===== config.mk =====
export PLATFORM = ihp-sg13g2
export DESIGN_NAME = correlator_frame_tx
export DESIGN_NICKNAME = d
export VERILOG_FILES = /design/src/rtl/correlator_pkg.sv /design/src/rtl/frame_byte_select.sv /design/src/rtl/correlator_frame_tx.sv
export SDC_FILE = /design/constraint.sdc
export NUM_CORES = 1
export LEC_CHECK = 0
export ABC_AREA = 1
export BUFFER_PORTS_ARGS = -buffer_cell sg13g2_buf_1
export CAP_MARGIN = 20
export CORE_MARGIN = 20
export CORE_UTILIZATION = 30
export CTS_CLUSTER_DIAMETER = 40
export CTS_CLUSTER_SIZE = 8
export DETAILED_ROUTE_END_ITERATION = 10
export HOLD_SLACK_MARGIN = 0.05
export SLEW_MARGIN = 0
export SYNTH_ARGS = -nofsm -noshare
export SYNTH_HDL_FRONTEND = slang
export SYNTH_SLANG_ARGS = --single-unit

===== constraint.sdc =====
create_clock -name clk -period 6.05 [get_ports clk]
set_input_delay 1.21 -clock clk [delete_from_list [all_inputs] [get_ports clk]]
set_output_delay 1.21 -clock clk [all_outputs]
set_load 0.05 [all_outputs]

===== src/rtl/correlator_pkg.sv =====
// Shared types and sizing helpers for the correlator snapshot framer.
package correlator_pkg;

  typedef enum logic [2:0] {
    IDLE,
    SYNC,
    SEQ,
    PAYLOAD,
    CSUM
  } state_t;

  localparam logic [7:0] DEFAULT_SYNC_BYTE = 8'hA5;

  function automatic int unsigned bytes_per_word(input int unsigned resolution);
    return (resolution + 7) / 8;
  endfunction

  function automatic int unsigned payload_bytes(input int unsigned resolution,
                                                input int unsigned num_words);
    return num_words * bytes_per_word(resolution);
  endfunction

endpackage


===== src/rtl/frame_byte_select.sv =====
// Combinational payload byte selector: maps a payload byte index onto the
// shadowed counter vector, each word little-endian with zero-padded upper byte.
module frame_byte_select
  import correlator_pkg::*;
#(
  parameter int unsigned RESOLUTION = 8,
  parameter int unsigned NUM_WORDS  = 28,
  parameter int unsigned IDX_W      = 1
) (
  input  logic [NUM_WORDS*RESOLUTION-1:0] shadow,
  input  logic [IDX_W-1:0]                idx,
  output logic [7:0]                      data_byte
);

  localparam int unsigned BPW = bytes_per_word(RESOLUTION);
  localparam int unsigned PB  = payload_bytes(RESOLUTION, NUM_WORDS);

  // Each word is widened to a whole number of bytes so byte k sits at [k*8 +: 8].
  logic [PB*8-1:0] padded;

  always_comb begin
    padded = '0;
    for (int unsigned w = 0; w < NUM_WORDS; w++) begin
      padded[w*BPW*8 +: RESOLUTION] = shadow[w*RESOLUTION +: RESOLUTION];
    end
  end

  always_comb begin
    data_byte = '0;
    for (int unsigned b = 0; b < PB; b++) begin
      if (idx == IDX_W'(b)) data_byte = padded[b*8 +: 8];
    end
  end

endmodule


===== src/rtl/correlator_frame_tx.sv =====
// Snapshot framer: captures the counter vector on a strobe and emits
// SYNC, seq, payload and an 8-bit checksum over a valid/ready byte port.
module correlator_frame_tx
  import correlator_pkg::*;
#(
  parameter int unsigned RESOLUTION = 8,
  parameter int unsigned NUM_WORDS  = 28,
  parameter logic [7:0]  SYNC_BYTE  = DEFAULT_SYNC_BYTE
) (
  input  logic                          clk,
  input  logic                          reset,
  input  logic [NUM_WORDS*RESOLUTION-1:0] snap_data,
  input  logic                          snap_strobe,
  input  logic                          tx_ready,
  output logic [7:0]                    tx_byte,
  output logic                          tx_valid,
  output logic                          busy,
  output logic [7:0]                    overrun_count
);

  localparam int unsigned PB     = payload_bytes(RESOLUTION, NUM_WORDS);
  localparam int unsigned IDX_W  = (PB > 1) ? $clog2(PB) : 1;
  localparam int unsigned SNAP_W = NUM_WORDS * RESOLUTION;
  localparam logic [IDX_W-1:0] LAST_IDX = IDX_W'(PB - 1);

  state_t            state, state_next;
  logic [SNAP_W-1:0] shadow, shadow_next;
  logic [7:0]        seq, seq_next;
  logic [7:0]        acc, acc_next;
  logic [7:0]        tx_byte_next, overrun_next;
  logic [IDX_W-1:0]  idx, idx_next, sel_idx;
  logic              tx_valid_next;
  logic              handshake;
  logic [7:0]        sel_byte;

  assign handshake = tx_valid && tx_ready;
  assign busy      = (state != IDLE);

  // The selector looks one byte ahead so the next byte can be registered
  // at the current handshake; in SEQ it supplies payload byte 0.
  assign sel_idx = (state == PAYLOAD) ? idx + IDX_W'(1) : '0;

  frame_byte_select #(
    .RESOLUTION(RESOLUTION),
    .NUM_WORDS (NUM_WORDS),
    .IDX_W     (IDX_W)
  ) u_sel (
    .shadow   (shadow),
    .idx      (sel_idx),
    .data_byte(sel_byte)
  );

  always_comb begin
    state_next    = state;
    shadow_next   = shadow;
    seq_next      = seq;
    acc_next      = acc;
    idx_next      = idx;
    tx_byte_next  = tx_byte;
    tx_valid_next = tx_valid;
    overrun_next  = overrun_count;

    if (snap_strobe && (state != IDLE) && (overrun_count != 8'hFF)) begin
      overrun_next = overrun_count + 8'd1;
    end

    case (state)
      IDLE: begin
        if (snap_strobe) begin
          shadow_next   = snap_data;
          state_next    = SYNC;
          acc_next      = '0;
          idx_next      = '0;
          tx_byte_next  = SYNC_BYTE;
          tx_valid_next = 1'b1;
        end
      end
      SYNC: begin
        if (handshake) begin
          state_next   = SEQ;
          tx_byte_next = seq;
        end
      end
      SEQ: begin
        if (handshake) begin
          state_next   = PAYLOAD;
          acc_next     = acc + tx_byte;
          tx_byte_next = sel_byte;
        end
      end
      PAYLOAD: begin
        if (handshake) begin
          acc_next = acc + tx_byte;
          if (idx == LAST_IDX) begin
            state_next   = CSUM;
            tx_byte_next = acc + tx_byte;
          end else begin
            idx_next     = idx + IDX_W'(1);
            tx_byte_next = sel_byte;
          end
        end
      end
      CSUM: begin
        if (handshake) begin
          state_next    = IDLE;
          seq_next      = seq + 8'd1;
          idx_next      = '0;
          tx_byte_next  = '0;
          tx_valid_next = 1'b0;
        end
      end
      default: state_next = IDLE;
    endcase
  end

  always_ff @(posedge clk or posedge reset) begin
    if (reset) begin
      state         <= IDLE;
      shadow        <= '0;
      seq           <= '0;
      acc           <= '0;
      idx           <= '0;
      tx_byte       <= '0;
      tx_valid      <= 1'b0;
      overrun_count <= '0;
    end else begin
      state         <= state_next;
      shadow        <= shadow_next;
      seq           <= seq_next;
      acc           <= acc_next;
      idx           <= idx_next;
      tx_byte       <= tx_byte_next;
      tx_valid      <= tx_valid_next;
      overrun_count <= overrun_next;
    end
  end

endmodule

==> results_dict.tcl <==
set metrics [dict create \
    endpoint_kind "flip-flop" \
    antenna_found_initial 0 \
    arrival_ns 3.12 \
    cts_hold_buf 0 \
    place_ws_ns 2.86 \
    path_max_fanout 8 \
    rsz0062_at_grt "no" \
    p_seq_frac 0.476 \
    finalWeightedCongestion 0.563 \
    vias_per_cell 5.83 \
    final_antenna_net_count 0 \
    detail_route.iter0.violations 485 \
    htree_levels 3 \
    rows 73 \
    nets 1948 \
    p_int_uw 6070 \
    clk_latency_ns 0.28 \
    fin_ws_ns 3.08 \
    cp-start-kind "input pin" \
    hold_ws_ns 0.290 \
    finalHoldViolCount 0 \
    via_count 10279 \
    wl_per_cell_um 35.1 \
    area_growth_pct 23.8 \
    synth_cells 1357 \
    p_leak_uw 3.20 \
    netlist_area_um2 23500 \
    drv_fanout 0 \
    clkPwrFrac 0.319 \
    clk_pin_slew_ns 0.02 \
    status "finished, final reports clean" \
    clock_skew_ns 0.0111 \
    core_area_um2 77100 \
    finalCriticalPeriod_ns 2.97 \
    io_pins 246 \
    dr.pass1.iters 4 \
    placed_area_um2 25400 \
    fmaxAchievable_ghz 0.337 \
    switchingPower_uw 1930 \
    synth-seq-area-share 0.553 \
    power_density_nw_per_um2 275 \
    cts_setup_buffers 0 \
    start_util 0.304 \
    syn_avg_cell_area_um2 17.3 \
    grt_pass1_wl_um 88100 \
    cts_resized 0 \
    netlist_top_cells_area "dfrbpq_1 (55%), mux2_1 (9.5%), nand2_1 (6.9%)" \
    root_buffer "buf_16" \
    cts_sinks 265 \
    path_class "in2reg" \
    r2r_setup_slack_ns 3.45 \
    netSwitchingFraction 0.241 \
    syn_nets 1585 \
    grt_start_max_net_pins 9 \
    wl_um 62000 \
    ys_ff_latch 265 \
    period_share 0.490 \
    drive_gt1_frac 0.120 \
    overflow 0 \
    first_global_vias 11235 \
    cap_violations 0 \
    grt_usage 0.0780 \
    required_ns 6.20 \
    port_buffers 245 \
    tightest_slew_ns 0.642 \
    dp_hpwl_um 51600 \
    fin_area_um2 29100 \
    comb_power_share 0.205 \
    setup_viol 0 \
    fp.dieW_um 320 \
    synth_cell_types 32 \
    hp-class "reg2reg" \
    yosys.area.top_type "dfrbpq_1" \
    drv_slew 0 \
    yosysWarnings 1 \
    setup_tns_ns 0 \
    relSlewSlack 0.744 \
    dieHeight_um 320 \
    n_antenna_cell 0 \
    dieArea_um2 102000 \
    numCtsBuffers 65 \
    irDropWorstVdd_v 0.00343 \
    tapCellCount 0 \
    route.detailed.drc 0 \
    cts_tree "built" \
    clockBufferDepth 3 \
    synth_top_area_frac 0.553 \
]
through the flow:
step | std cells | power, uW | util
6_report | 1764 | 8000 | 0.377
5_1_grt | 1764 | 8310 | 0.377
4_1_cts | 1764 | 8010 | 0.377
3_5_place_dp | 1653 | 5450 | 0.330
3_3_place_gp | 1653 | 5410 | 0.330
2_1_floorplan | 1357 | 5030 | -
cell usage in the layout, fill, tap and decap left out, types with 11 or more instances in the layout:
cell type	instances
mux2_1	123
o21ai_1	159
buf_1	346
nor2b_1	15
dfrbpq_1	265
nor2_2	23
inv_2	28
nor2_1	119
nor3_1	18
xor2_1	11
nand3_1	48
a22oi_1	21
buf_8	11
inv_1	154
a21oi_1	20
xnor2_1	12
nand2_2	41
nand2_1	223
buf_16	70
worst max-delay path, cell delays in order:
cell,delay (ns)
buf_1,0.06
inv_1,0.06
nor2_1,0.39
buf_1,0.25
buf_1,0.24
buf_1,0.22
buf_1,0.20
buf_1,0.25
mux2_1,0.22
layer usage:
metal,global-route usage,wire length (um),share of wire
Metal5,0,12,0.00019
Metal4,0.00192,1240,0.020
Metal3,0.139,30400,0.49
Metal2,0.175,30300,0.49
power groups by stage:
stage	sequential (uW)	clock, uW	combinational, uW
global placement	3820	0	1600
detailed placement	3830	0	1630
global route	3870	2630	1810
floorplan	3830	0	1190
finish	3810	2550	1640
CTS	3820	2550	1640
cells in the mapped netlist (all sizes together):
cell type  number
xnor2          12
nor3           26
a21oi          28
o21ai         159
a22oi          21
nor2b          23
a221oi          6
nand4           2
and3            1
dfrbpq        265
a21o            3
nand3          48
nand2b          2
mux2          123
nor4            6
xor2           11
buf            51
nor2          142
nand2         264
inv           164
state kept, by name, indices dropped and copies added (netlist names):
register and count:
shadow 224, acc 8, overrun_count 8, seq 8
tx_byte 8, idx 5, state 3, tx_valid 1
layout make-up:
type	count	area, um^2
fillers	4815	48000
clock inverters	30	220
inverters	164	967
multi-input cells	877	8930
flip-flops and latches	265	13000
clock buffers	81	3430
repair buffers	347	2520
path summary, 6_finish.rpt:
| kind | from | end | cells after the start |
|---|---|---|---|
| setup / recovery | snap_strobe | shadow[152] | 9 |
| hold / removal | seq[4] | seq[4] | 1 |
| max in group asynchronous | reset | shadow[70] | 8 |
| setup reg to reg | state[2] | tx_byte[3] | 16 |
| hold reg to reg | seq[4] | seq[4] | 1 |
| min in group asynchronous | reset | shadow[155] | 2 |
cells by family (layout without fill, tap and decap cells):
group           Yosys count  in the layout  synth area share
compound gates          217            217            0.0892
xor+xnor                 23             23            0.0142
buf+inv                 215            622            0.0661
flops                   265            265             0.553
mux                     123            123            0.0951
simple gates            514            514             0.182
Note: power is estimated with default switching activity, not from simulation.
